`config.mk`:
```
export PLATFORM = ihp-sg13g2
export DESIGN_NAME = ps2_host_tx
export DESIGN_NICKNAME = d
export VERILOG_FILES = /design/src/rtl/ps2_host_tx.sv
export SDC_FILE = /design/constraint.sdc
export NUM_CORES = 1
export LEC_CHECK = 0
export ABC_AREA = 1
export BUFFER_PORTS_ARGS = -buffer_cell sg13g2_buf_2
export CORE_MARGIN = 24
export CORE_UTILIZATION = 35
export CTS_CLUSTER_SIZE = 7
export DETAILED_ROUTE_END_ITERATION = 10
export PLACE_DENSITY = 0.61
export SLEW_MARGIN = 40
export SYNTH_ARGS = -nofsm -noshare
export SYNTH_HDL_FRONTEND = slang
export SYNTH_SLANG_ARGS = --single-unit
```
`constraint.sdc`:
```
create_clock -name clk -period 4.3 [get_ports clk]
set_clock_uncertainty 0.1 [all_clocks]
set_input_delay 0 -clock clk [delete_from_list [all_inputs] [get_ports clk]]
set_output_delay 0 -clock clk [all_outputs]
set_load 0.02 [all_outputs]
```
`src/rtl/ps2_host_tx.sv`:
```
// PS/2 host-to-device command transmitter: request-to-send, bit shifting on device
// clock falling edges, acknowledge sampling and timeout abort.
module ps2_host_tx #(
    parameter int unsigned INHIBIT_CYCLES = 5000,
    parameter int unsigned TIMEOUT_CYCLES = 1000000,
    parameter int unsigned FILTER_LEN     = 4
) (
    input  logic       clk,
    input  logic       rst,
    input  logic [7:0] tx_data,
    input  logic       tx_start,
    input  logic       ps2_clk_in,
    input  logic       ps2_data_in,
    output logic       ps2_clk_oe,
    output logic       ps2_data_oe,
    output logic       busy,
    output logic       done,
    output logic       ack_err,
    output logic       timeout_err
);

    localparam int unsigned INH_W = $clog2(INHIBIT_CYCLES + 1);
    localparam int unsigned TMO_W = $clog2(TIMEOUT_CYCLES + 1);
    localparam int unsigned FC_W  = $clog2(FILTER_LEN + 1);

    typedef enum logic [2:0] {
        S_IDLE,
        S_INHIBIT,
        S_RELEASE,
        S_SHIFT,
        S_ACK,
        S_WAIT_IDLE,
        S_DONE
    } state_t;

    state_t           r_state;
    state_t           w_state_nxt;

    logic             r_clk_meta;
    logic             r_clk_sync;
    logic             r_dat_meta;
    logic             r_dat_sync;
    logic             r_clk_filt;
    logic             r_clk_filt_d;
    logic [FC_W-1:0]  r_filt_cnt;
    logic             w_fe;

    logic             r_data_oe;
    logic [7:0]       r_byte;
    logic             r_par;
    logic [3:0]       r_bit;
    logic [INH_W-1:0] r_inh_cnt;
    logic [TMO_W-1:0] r_tmo_cnt;
    logic             r_ack_err;
    logic             r_tmo_err;

    logic             w_data_oe_nxt;
    logic [7:0]       w_byte_nxt;
    logic             w_par_nxt;
    logic [3:0]       w_bit_nxt;
    logic [INH_W-1:0] w_inh_nxt;
    logic [TMO_W-1:0] w_tmo_nxt;
    logic             w_ack_err_nxt;
    logic             w_tmo_err_nxt;
    logic [9:0]       w_frame;
    logic             w_tmo_hit;

    // Synchronizers idle high to match a released open-collector bus.
    always_ff @(posedge clk or negedge rst) begin
        if (!rst) begin
            r_clk_meta   <= 1'b1;
            r_clk_sync   <= 1'b1;
            r_dat_meta   <= 1'b1;
            r_dat_sync   <= 1'b1;
            r_clk_filt   <= 1'b1;
            r_clk_filt_d <= 1'b1;
            r_filt_cnt   <= '0;
        end else begin
            r_clk_meta   <= ps2_clk_in;
            r_clk_sync   <= r_clk_meta;
            r_dat_meta   <= ps2_data_in;
            r_dat_sync   <= r_dat_meta;
            r_clk_filt_d <= r_clk_filt;
            if (r_clk_sync != r_clk_filt) begin
                if (r_filt_cnt == FC_W'(FILTER_LEN - 1)) begin
                    r_clk_filt <= r_clk_sync;
                    r_filt_cnt <= '0;
                end else begin
                    r_filt_cnt <= r_filt_cnt + 1'b1;
                end
            end else begin
                r_filt_cnt <= '0;
            end
        end
    end

    assign w_fe      = r_clk_filt_d & ~r_clk_filt;
    assign w_frame   = {1'b1, r_par, r_byte};
    assign w_tmo_hit = (r_tmo_cnt == TMO_W'(TIMEOUT_CYCLES - 1)) && !w_fe;

    always_ff @(posedge clk or negedge rst) begin
        if (!rst) begin
            r_state   <= S_IDLE;
            r_data_oe <= 1'b0;
            r_byte    <= '0;
            r_par     <= 1'b0;
            r_bit     <= '0;
            r_inh_cnt <= '0;
            r_tmo_cnt <= '0;
            r_ack_err <= 1'b0;
            r_tmo_err <= 1'b0;
        end else begin
            r_state   <= w_state_nxt;
            r_data_oe <= w_data_oe_nxt;
            r_byte    <= w_byte_nxt;
            r_par     <= w_par_nxt;
            r_bit     <= w_bit_nxt;
            r_inh_cnt <= w_inh_nxt;
            r_tmo_cnt <= w_tmo_nxt;
            r_ack_err <= w_ack_err_nxt;
            r_tmo_err <= w_tmo_err_nxt;
        end
    end

    always_comb begin
        w_state_nxt   = r_state;
        w_data_oe_nxt = r_data_oe;
        w_byte_nxt    = r_byte;
        w_par_nxt     = r_par;
        w_bit_nxt     = r_bit;
        w_inh_nxt     = r_inh_cnt;
        w_tmo_nxt     = r_tmo_cnt;
        w_ack_err_nxt = r_ack_err;
        w_tmo_err_nxt = r_tmo_err;
        ps2_clk_oe    = 1'b0;
        busy          = 1'b1;
        done          = 1'b0;

        case (r_state)
            S_IDLE: begin
                busy = 1'b0;
                if (tx_start) begin
                    w_byte_nxt    = tx_data;
                    w_par_nxt     = ~^tx_data;
                    w_ack_err_nxt = 1'b0;
                    w_tmo_err_nxt = 1'b0;
                    w_inh_nxt     = '0;
                    w_data_oe_nxt = 1'b0;
                    w_state_nxt   = S_INHIBIT;
                end
            end

            S_INHIBIT: begin
                ps2_clk_oe = 1'b1;
                if (r_inh_cnt == INH_W'(INHIBIT_CYCLES - 1)) begin
                    w_data_oe_nxt = 1'b1;
                    w_state_nxt   = S_RELEASE;
                end else begin
                    w_inh_nxt = r_inh_cnt + 1'b1;
                end
            end

            S_RELEASE: begin
                w_bit_nxt   = '0;
                w_tmo_nxt   = '0;
                w_state_nxt = S_SHIFT;
            end

            // Edge index 0..7 data LSB first, 8 parity, 9 stop (oe released).
            S_SHIFT: begin
                if (w_fe) begin
                    w_data_oe_nxt = ~w_frame[r_bit];
                    w_tmo_nxt     = '0;
                    if (r_bit == 4'd9) begin
                        w_state_nxt = S_ACK;
                    end else begin
                        w_bit_nxt = r_bit + 1'b1;
                    end
                end else if (w_tmo_hit) begin
                    w_data_oe_nxt = 1'b0;
                    w_tmo_err_nxt = 1'b1;
                    w_ack_err_nxt = 1'b1;
                    w_state_nxt   = S_DONE;
                end else begin
                    w_tmo_nxt = r_tmo_cnt + 1'b1;
                end
            end

            S_ACK: begin
                if (w_fe) begin
                    w_ack_err_nxt = r_dat_sync;
                    w_tmo_nxt     = '0;
                    w_state_nxt   = S_WAIT_IDLE;
                end else if (w_tmo_hit) begin
                    w_data_oe_nxt = 1'b0;
                    w_tmo_err_nxt = 1'b1;
                    w_ack_err_nxt = 1'b1;
                    w_state_nxt   = S_DONE;
                end else begin
                    w_tmo_nxt = r_tmo_cnt + 1'b1;
                end
            end

            // Acknowledge already sampled here, so a timeout keeps its result.
            S_WAIT_IDLE: begin
                if (r_clk_filt && r_dat_sync) begin
                    w_state_nxt = S_DONE;
                end else if (w_tmo_hit) begin
                    w_data_oe_nxt = 1'b0;
                    w_tmo_err_nxt = 1'b1;
                    w_state_nxt   = S_DONE;
                end else if (w_fe) begin
                    w_tmo_nxt = '0;
                end else begin
                    w_tmo_nxt = r_tmo_cnt + 1'b1;
                end
            end

            S_DONE: begin
                busy        = 1'b0;
                done        = 1'b1;
                w_state_nxt = S_IDLE;
            end

            default: begin
                busy        = 1'b0;
                w_state_nxt = S_IDLE;
            end
        endcase
    end

    assign ps2_data_oe = r_data_oe;
    assign ack_err     = r_ack_err;
    assign timeout_err = r_tmo_err;

endmodule

```
==> results.sh, run 1 <==
export IMPL_synth_nets=394
export IMPL_die_y_um=176
export IMPL_cts_tree="built"
export IMPL_grt_max_degree=17
export IMPL_synth_area_per_cell_um2=15.0
export IMPL_tightest_slew_ns=0.271
export IMPL_dieArea_um2=31000
export IMPL_die_w_um=176
export IMPL_wl_metal2_mm=4.79
export IMPL_ys_types=29
export IMPL_wl_per_cell_um=20.6
export IMPL_num_io_pins=19
export IMPL_syn_to_final_growth_pct=15.1
export IMPL_routed_wl_mm=9.18
export IMPL_status="finished, violations left"
export IMPL_h_tree_depth=4
export IMPL_startpoint_type="flop"
export IMPL_ys_ff_latch=61
export IMPL_worstPathRequired_ns=4.41
export IMPL_hold_viol_final=0
export IMPL_first_iter_violations=194
export IMPL_postSynthCellCount=381
export IMPL_cts_root_buf="buf_4"
export IMPL_drc=0
export IMPL_syn_area_um2=5730
export IMPL_dp_hpwl_mm=6.99
export IMPL_antenna_found_initial=0
export IMPL_tns_ns=0
export IMPL_grt_overflow=0
export IMPL_fmax_mhz=544
export IMPL_initial_core_util_pct=36.0
export IMPL_routed_wl_metal4_um=162
export IMPL_arrival_ns=1.95
export IMPL_ir_drop_uv=5280
export IMPL_p_leak_nw=620
export IMPL_endpoint_kind="flop"
export IMPL_final_common_cell="inv_1"
export IMPL_setup_violations=0
export IMPL_slew_violations=0
export IMPL_num_nets_final=457
export IMPL_n_tap_cell=0
export IMPL_grt_pass1_wl_mm=15.8
export IMPL_grt_usage_pct=4.44
export IMPL_drtAntennaViolNets=0
export IMPL_hp_class="input pin to flop"
export IMPL_holdWs_ns=0.0356
export IMPL_dr_wl_metal3_mm=4.23
export IMPL_violations="fanout limit"
export IMPL_core_area_um2=15900
export IMPL_drv_fanout=1
export IMPL_cellPowerDensity_nw_per_um2=299
export IMPL_drive_gt1_share_pct=11.2
export IMPL_gp_congestion=0.499
export IMPL_rsz0062_at_grt="false"
export IMPL_clockBufferDepth=2
export IMPL_portBuffers=18
export IMPL_path_clk_slew_ns=0.03
export IMPL_mostFrequentLayoutCells="63 x inv_1, 61 x dfrbpq_1, 56 x nor2_1"
export IMPL_cts_sinks=61
export IMPL_grt_pass1_vias=2765
export IMPL_ys_seq_area_share_pct=52.2
export IMPL_n_antenna_cell=0
export IMPL_std_cell_rows=33
export IMPL_cts_buffers=17
export IMPL_num_fill_cells=972
export IMPL_relSlewSlack_pct=89.2
export IMPL_yosysWarningCount=1
export IMPL_fin_crit_sh_pct=42.8
export IMPL_ys_flop_type="dfrbpq_1"
export IMPL_max_cap_violations=0
export IMPL_ctsResizeCount=0
export IMPL_via_per_inst=5.91
export IMPL_critPathKind="flop to flop"
export IMPL_route_vias_total=2628
export IMPL_min_period_ns=1.84
export IMPL_insertion_delay_ns=0.33
export IMPL_critPathMaxFanout=8
export IMPL_firstDrtPassIters=4
[routing by layer]
| layer | track usage [%] | part of all wire, % |
|---|---|---|
| Metal4 | 0.0436 | 1.8 |
| Metal2 | 10.8 | 52 |
| Metal3 | 7.29 | 46 |
| Metal5 | 0 | 0 |
[path summary, 6_finish.rpt]
check / slack [ns] / from / cells after the start / endpoint
min in group asynchronous: 0.13 / rst / 2 / r_tmo_cnt[16]
setup reg to reg: 2.46 / r_state[0] / 10 / r_tmo_cnt[19]
hold reg to reg: 0.09 / r_clk_meta / 0 / r_clk_sync
hold / removal: 0.04 / ps2_data_in / 3 / r_dat_meta
max in group asynchronous: 3.27 / rst / 5 / r_bit[0]
setup / recovery: 2.46 / r_state[0] / 10 / r_tmo_cnt[19]
[cell type report]
cell class | instances | area, um^2 | share of cell area (%)
Inverter | 61 | 337 | 5.12
Timing Repair Buffer | 48 | 526 | 7.98
Sequential cell | 61 | 2990 | 45.3
Clock inverter | 3 | 16.3 | 0.248
Clock buffer | 17 | 392 | 5.94
Multi-Input combinational cell | 255 | 2340 | 35.4
[Yosys cell counts, drive strengths merged (6+ instances only)]
master  number  area [um^2]
nand2       46          348
nor2        60          450
o21ai       21          191
nor3        38          367
nand4        8         87.1
a21oi       27          245
nand3       20          181
xnor2        7          102
inv         61          337
mux2         6          109
dfrbpq      61         2990
[worst max-delay path, cell delays in order, from the launching register on]
cell and delay (ns):
dfrbpq_1 0.19, buf_1 0.16, nand3_1 0.27, nand2_2 0.08, nor2_2 0.05, nor2_2 0.08
nand4_1 0.27, nor4_2 0.23, nand3_1 0.16, nand2b_2 0.05, nor2b_2 0.09
[stage by stage]
stage / util [%] / instances / cell area (um^2) / power (mW) / setup WS, ns
4_1_cts: 41.4 / 445 / 6600 / 1.99 / 2.46
6_report: 41.4 / 445 / 6600 / 1.97 / 2.46
3_5_place_dp: 37.2 / 409 / 5930 / 1.51 / 2.47
5_1_grt: 41.4 / 445 / 6600 / 2.10 / 2.23
2_1_floorplan: - / 381 / 5730 / 1.39 / 2.77
3_3_place_gp: 37.2 / 409 / 5930 / 1.51 / 2.52
[cells by family after synthesis]
kind of cell              share of synthesized area (%)
DFF                                                52.2
buffers and inverters                              7.06
xor gates and xnor gates                           2.28
and+or+nand+nor                                    28.0
AOI/OAI and AO/OA                                  8.58
muxes                                              1.90
[state kept, by name, summed over array words and instances (netlist names)]
register	count
r_clk_filt_d	1
r_bit	4
timeout_err	1
r_par	1
r_tmo_cnt	20
r_clk_filt	1
r_clk_sync	1
r_filt_cnt	3
r_clk_meta	1
ack_err	1
r_dat_meta	1
r_state	3
ps2_data_oe	1
r_dat_sync	1
r_inh_cnt	13
r_byte	8
[where the power goes]
part,internal (mW),switching [mW]
sequential,0.968,0.0667
clock,0.282,0.158
combinational,0.187,0.308
total,1.44,0.533
[repair_timing]
item | in CTS | in global routing
hold buffers | 16 | 0
endpoints found under the hold margin | 20 | 0
setup buffers | 0 | 0
No activity file was read; power rests on OpenSTA's default activity.
==> run 2: changes to the inputs <==
ABC_AREA = 0   (was 1)
clock period = 1.9 ns   (was 4.3 ns; I/O delays follow)
==> results.sh, run 2 <==
export IMPL_relSlewSlack_pct=87.9
export IMPL_route_vias_total=2585
export IMPL_ys_types=33
export IMPL_reg_top3="r_tmo_cnt (20), r_inh_cnt (13), r_byte (8)"
export IMPL_cellPowerDensity_nw_per_um2=666
export IMPL_final_area_um2=6820
export IMPL_syn_area_um2=5980
export IMPL_synth_area_per_cell_um2=17.0
export IMPL_place_area_um2=6210
export IMPL_min_from="ps2_data_in"
export IMPL_rsz0062_at_grt="false"
export IMPL_insertion_delay_ns=0.33
export IMPL_synth_compound_area_share_pct=10.9
export IMPL_ir_drop_uv=5220
export IMPL_yosysWarningCount=1
export IMPL_num_io_pins=19
export IMPL_critPathMaxFanout=8
export IMPL_die_w_um=179
export IMPL_ctsResizeCount=0
export IMPL_portBuffers=18
export IMPL_synth_largest_area_cell="dfrbpq_1"
export IMPL_min_period_ns=1.56
export IMPL_arrival_ns=1.67
export IMPL_synth_comb_area_leader="simple AND/OR/NAND/NOR gates"
export IMPL_num_fill_cells=970
export IMPL_syn_to_final_growth_pct=14.1
export IMPL_num_nets_final=426
export IMPL_synthTopCellsByCount="61 x dfrbpq_1, 39 x nor2_1, 26 x o21ai_1"
export IMPL_grt_usage_pct=4.36
export IMPL_drv_fanout=1
export IMPL_critPathKind="flop to flop"
export IMPL_first_iter_violations=107
export IMPL_initial_core_util_pct=36.7
export IMPL_ys_seq_area_share_pct=50.0
export IMPL_fmax_mhz=640
export IMPL_drive_gt1_share_pct=11.4
export IMPL_status="finished, violations left"
export IMPL_r2r_start="r_tmo_cnt[10]"
export IMPL_cts_root_buf="buf_4"
export IMPL_grt_pass1_vias=2716
export IMPL_clockBufferDepth=2
export IMPL_startpoint_type="flop"
export IMPL_synth_simple_area_share_pct=23.1
export IMPL_via_per_inst=6.24
export IMPL_cts_sinks=61
export IMPL_worstPathRequired_ns=2.01
export IMPL_hp_class="input pin to flop"
export IMPL_violations="fanout limit"
export IMPL_slew_violations=0
export IMPL_mostFrequentLayoutCells="61 x dfrbpq_1, 39 x nor2_1, 26 x o21ai_1, 26 x buf_1"
export IMPL_dp_hpwl_mm=7.14
export IMPL_synthTopCellsByArea="dfrbpq_1 50%, xnor2_1 5.3%, nor2_1 4.7%, o21ai_1 3.9%, mux2_1 3.3%"
export IMPL_tns_ns=0
export IMPL_cts_tree="built"
export IMPL_yosysTopAreaCellShare_pct=50.0
export IMPL_firstDrtPassIters=4
export IMPL_synth_nets=365
export IMPL_dieArea_um2=31900
export IMPL_tightest_slew_ns=0.303
export IMPL_final_common_cell="dfrbpq_1"
export IMPL_grt_max_degree=17
export IMPL_grt_overflow=0
export IMPL_ys_flop_type="dfrbpq_1"
export IMPL_std_cell_rows=33
export IMPL_grt_pass1_wl_mm=15.8
export IMPL_wl_per_cell_um=22.7
export IMPL_postSynthCellCount=352
export IMPL_muxShareOfSynthArea_pct=4.61
export IMPL_drtAntennaViolNets=0
export IMPL_synth_xor_area_share_pct=7.53
export IMPL_p_leak_nw=631
export IMPL_setup_violations=0
export IMPL_die_y_um=179
export IMPL_cts_setup_buffers=0
export IMPL_n_antenna_cell=0
export IMPL_n_tap_cell=0
export IMPL_antenna_found_initial=0
export IMPL_drc=0
export IMPL_largest_reg_flops=20
export IMPL_h_tree_depth=4
export IMPL_max_cap_violations=0
export IMPL_routed_wl_mm=9.39
export IMPL_fin_crit_sh_pct=82.3
export IMPL_ys_ff_latch=61
export IMPL_cp_startpoint="r_tmo_cnt[10]"
export IMPL_endpoint_kind="flop"
export IMPL_top_register="r_tmo_cnt"
export IMPL_path_clk_slew_ns=0.03
export IMPL_synth_most_common_cell="dfrbpq_1"
export IMPL_cts_buffers=17
export IMPL_hold_viol_final=0
export IMPL_gp_congestion=0.477
export IMPL_core_area_um2=16300
## run 2: through the flow
stage	util [%]	hold slack, ns	setup WS, ns	total power, mW	cells
2_1_floorplan	-	-0.0492	0.641	3.25	352
3_3_place_gp	38.2	0.0151	0.354	3.53	382
3_5_place_dp	38.2	0.0144	0.350	3.54	382
4_1_cts	41.9	0.0377	0.336	4.57	414
5_1_grt	41.9	0.0259	0.191	4.79	414
6_report	41.9	0.0436	0.337	4.54	414
## run 2: repair_timing
item | in CTS | in global routing
hold buffers | 12 | 0
endpoints found under the hold margin | 22 | 0
setup endpoints to repair | 0 | 0
## run 2: cell families (layout without fill, tap and decap cells)
| logic type | count (synthesis) | after routing |
|---|---|---|
| xor gates and xnor gates | 31 | 31 |
| AOI/OAI and AO/OA | 63 | 63 |
| DFF | 61 | 61 |
| buffers and inverters | 36 | 98 |
| muxes | 13 | 13 |
| and+or+nand+nor | 148 | 148 |
## run 2: layout make-up
type	count	area [um^2]	area share (%)
inverters	22	120	1.76
flip-flops and latches	61	2990	43.8
clock inverters	3	16.3	0.239
clock buffers	17	392	5.75
multi-input cells	255	2750	40.4
repair buffers	56	548	8.04
## run 2: worst paths after layout
path / to / slack [ns] / cells after the start
setup / recovery: r_tmo_cnt[1] / 0.34 / 7
hold / removal: r_dat_meta / 0.04 / 3
setup reg to reg: r_tmo_cnt[1] / 0.34 / 7
hold reg to reg: r_clk_sync / 0.09 / 0
max in group asynchronous: r_byte[6] / 0.99 / 4
min in group asynchronous: r_inh_cnt[9] / 0.18 / 2
## run 2: critical path, stage by stage (launching register included)
cell and delay (ns):
dfrbpq_1 0.23, or4_1 0.22, nor4_1 0.20, nand4_1 0.17, a22oi_1 0.15, buf_1 0.19, or3_1 0.12, a21oi_1 0.05
## run 2: routing by layer
metal	wire, um	global-route usage, %	vias up
Metal5	0	0	-
Metal4	114	0.0142	0
Metal3	4460	7.81	33
Metal2	4820	9.82	1153
Metal1	-	-	1399
## run 2: where the power goes
group          internal (mW)  switching (mW)
logic                  0.505           0.631
registers               2.20           0.198
clock network          0.637           0.364
total                   3.35            1.19
==> run 3: changes to the inputs <==
PLACE_DENSITY = 0.62   (was 0.61)
clock period = 1.35 ns   (was 1.9 ns; I/O delays follow)
==> results.sh, run 3 (synthesized netlist as in run 2, its figures left out) <==
export IMPL_status="finished, violations left"
export IMPL_violations="fanout limit"
export IMPL_critPathKind="flop to flop"
export IMPL_arrival_ns=1.43
export IMPL_dp_cells=424
export IMPL_endpoint_kind="flop"
export IMPL_stdcell_count=470
export IMPL_crit_buf_inv=1
export IMPL_reg_top3="r_tmo_cnt (20), r_inh_cnt (13), r_byte (8)"
export IMPL_routed_wl_metal4_um=182
export IMPL_mostFrequentLayoutCells="62 x buf_1, 58 x dfrbpq_1, 38 x nor2_1"
export IMPL_dieArea_um2=31900
export IMPL_fmax_mhz=756
export IMPL_holdPathStages=3
export IMPL_die_w_um=179
export IMPL_grt_max_degree=17
export IMPL_clockBufferDepth=2
export IMPL_wl_metal2_mm=5.42
export IMPL_drive_gt1_share_pct=17.9
export IMPL_tightest_slew_ns=0.234
export IMPL_grt_pass1_wl_mm=16.9
export IMPL_holdPathEnd="r_clk_meta"
export IMPL_route_vias_total=2759
export IMPL_dr_wl_metal3_mm=4.57
export IMPL_top_register="r_tmo_cnt"
export IMPL_insertion_delay_ns=0.33
export IMPL_reg2reg_slack_ns=0.03
export IMPL_path_clk_slew_ns=0.03
export IMPL_hp_class="input pin to flop"
export IMPL_dp_hpwl_mm=7.59
export IMPL_cts_tree="built"
export IMPL_cts_sinks=61
export IMPL_setup_violations=0
export IMPL_r2r_cells=7
export IMPL_cts_buffers=17
export IMPL_r2r_start="r_tmo_cnt[2]"
export IMPL_portBuffers=18
export IMPL_largest_reg_flops=20
export IMPL_drtAntennaViolNets=0
export IMPL_critical_path_max_stage_delay_ns=0.20
export IMPL_drv_fanout=1
export IMPL_syn_to_final_growth_pct=24.9
export IMPL_fin_total_pwr_mw=6.74
export IMPL_n_antenna_cell=0
export IMPL_tns_ns=0
export IMPL_slew_violations=0
export IMPL_fin_crit_sh_pct=98.0
export IMPL_cp_top_family="simple AND/OR/NAND/NOR gates"
export IMPL_r2r_end="r_tmo_cnt[2]"
export IMPL_n_tap_cell=0
export IMPL_initial_core_util_pct=36.7
export IMPL_first_iter_violations=123
export IMPL_max_cap_violations=0
export IMPL_worstPathRequired_ns=1.45
export IMPL_antenna_found_initial=0
export IMPL_ir_drop_uv=16500
export IMPL_crit_slowest_cell="and4_1"
export IMPL_startpoint_type="flop"
export IMPL_min_from="ps2_clk_in"
export IMPL_num_nets_final=482
export IMPL_cts_root_buf="buf_4"
export IMPL_routed_wl_mm=10.2
export IMPL_cellPowerDensity_nw_per_um2=902
export IMPL_path_cells="and4_1, and3_2, nand4_1, a22oi_1, buf_4, o21ai_1, a21oi_2"
export IMPL_wl_per_cell_um=21.6
export IMPL_min_period_ns=1.32
export IMPL_p_leak_nw=596
export IMPL_via_per_inst=5.87
export IMPL_num_fill_cells=961
export IMPL_grt_pass1_vias=2873
export IMPL_cp_startpoint="r_tmo_cnt[2]"
export IMPL_std_cell_rows=33
export IMPL_relSlewSlack_pct=90.7
export IMPL_gp_congestion=0.478
export IMPL_core_area_um2=16300
export IMPL_firstDrtPassIters=4
export IMPL_drc=0
export IMPL_critPathMaxFanout=8
export IMPL_rsz0062_at_grt="true"
export IMPL_grt_overflow=0
export IMPL_hold_viol_final=0
export IMPL_die_y_um=179
export IMPL_num_io_pins=19
export IMPL_final_common_cell="buf_1"
export IMPL_grt_usage_pct=4.56
export IMPL_h_tree_depth=4
## run 3: cell types whose count changed in the layout (fill, tap and decap cells not counted), moves of 4 or more
cell / before / now
buf_1: 26 / 62
buf_2: 18 / 27
buf_4: 1 / 7
buf_8: 16 / 21
nor4_1: 5 / 1
nor4_2: 3 / 7
## run 3: cell type report
| class | count | area (um^2) | share of cell area, % |
|---|---|---|---|
| Multi-Input combinational cell | 255 | 2850 | 38.2 |
| Timing Repair Buffer | 112 | 1100 | 14.7 |
| Inverter | 22 | 120 | 1.60 |
| Sequential cell | 61 | 2990 | 40.1 |
| Clock buffer | 17 | 392 | 5.25 |
| Clock inverter | 3 | 16.3 | 0.219 |
## run 3: layer usage
| layer | vias to the layer above | global-route usage, % | part of all wire [%] |
|---|---|---|---|
| Metal5 | - | 0 | 0.029 |
| Metal4 | 2 | 0.0711 | 1.8 |
| Metal3 | 35 | 7.71 | 45 |
| Metal2 | 1210 | 10.8 | 53 |
| Metal1 | 1512 | - | - |
## run 3: power by group
| part | internal (mW) | switching [mW] |
|---|---|---|
| Sequential | 3.11 | 0.243 |
| Combinational | 0.948 | 1.03 |
| Clock | 0.897 | 0.507 |
## run 3: worst max-delay path by stage
stage,to,slack [ns],cells past startpoint
finish,r_tmo_cnt[2],0.03,7
global route,r_tmo_cnt[2],-0.08,7
CTS,r_tmo_cnt[2],-0.004,7
detailed placement,r_tmo_cnt[2],-0.05,7
global placement,r_tmo_cnt[3],-0.01,7
floorplan,r_tmo_cnt[5],0.09,7
## run 3: tightest hold or removal path, delay by kind of cell
kind | cells | cell delay (ns)
buf+inv | 3 | 0.43
## run 3: timing repair
action,CTS,global route
gates resized for setup,3,20
hold endpoints to repair,23,0
hold buffers,12,0
pin swaps,4,17
setup buffers,1,13
setup endpoints to repair,12,31
## run 3: per-stage QoR
stage	util (%)	area, um^2	hold slack, ns	worst slack, ns
after floorplan	-	5980	-0.0492	0.0906
after global placement	40.7	6630	0.0134	-0.0121
after detailed placement	40.7	6630	0.0124	-0.0511
after CTS	44.6	7260	0.0344	-0.00366
after global routing	45.8	7470	0.0284	-0.0849
final	45.8	7470	0.0428	0.0270
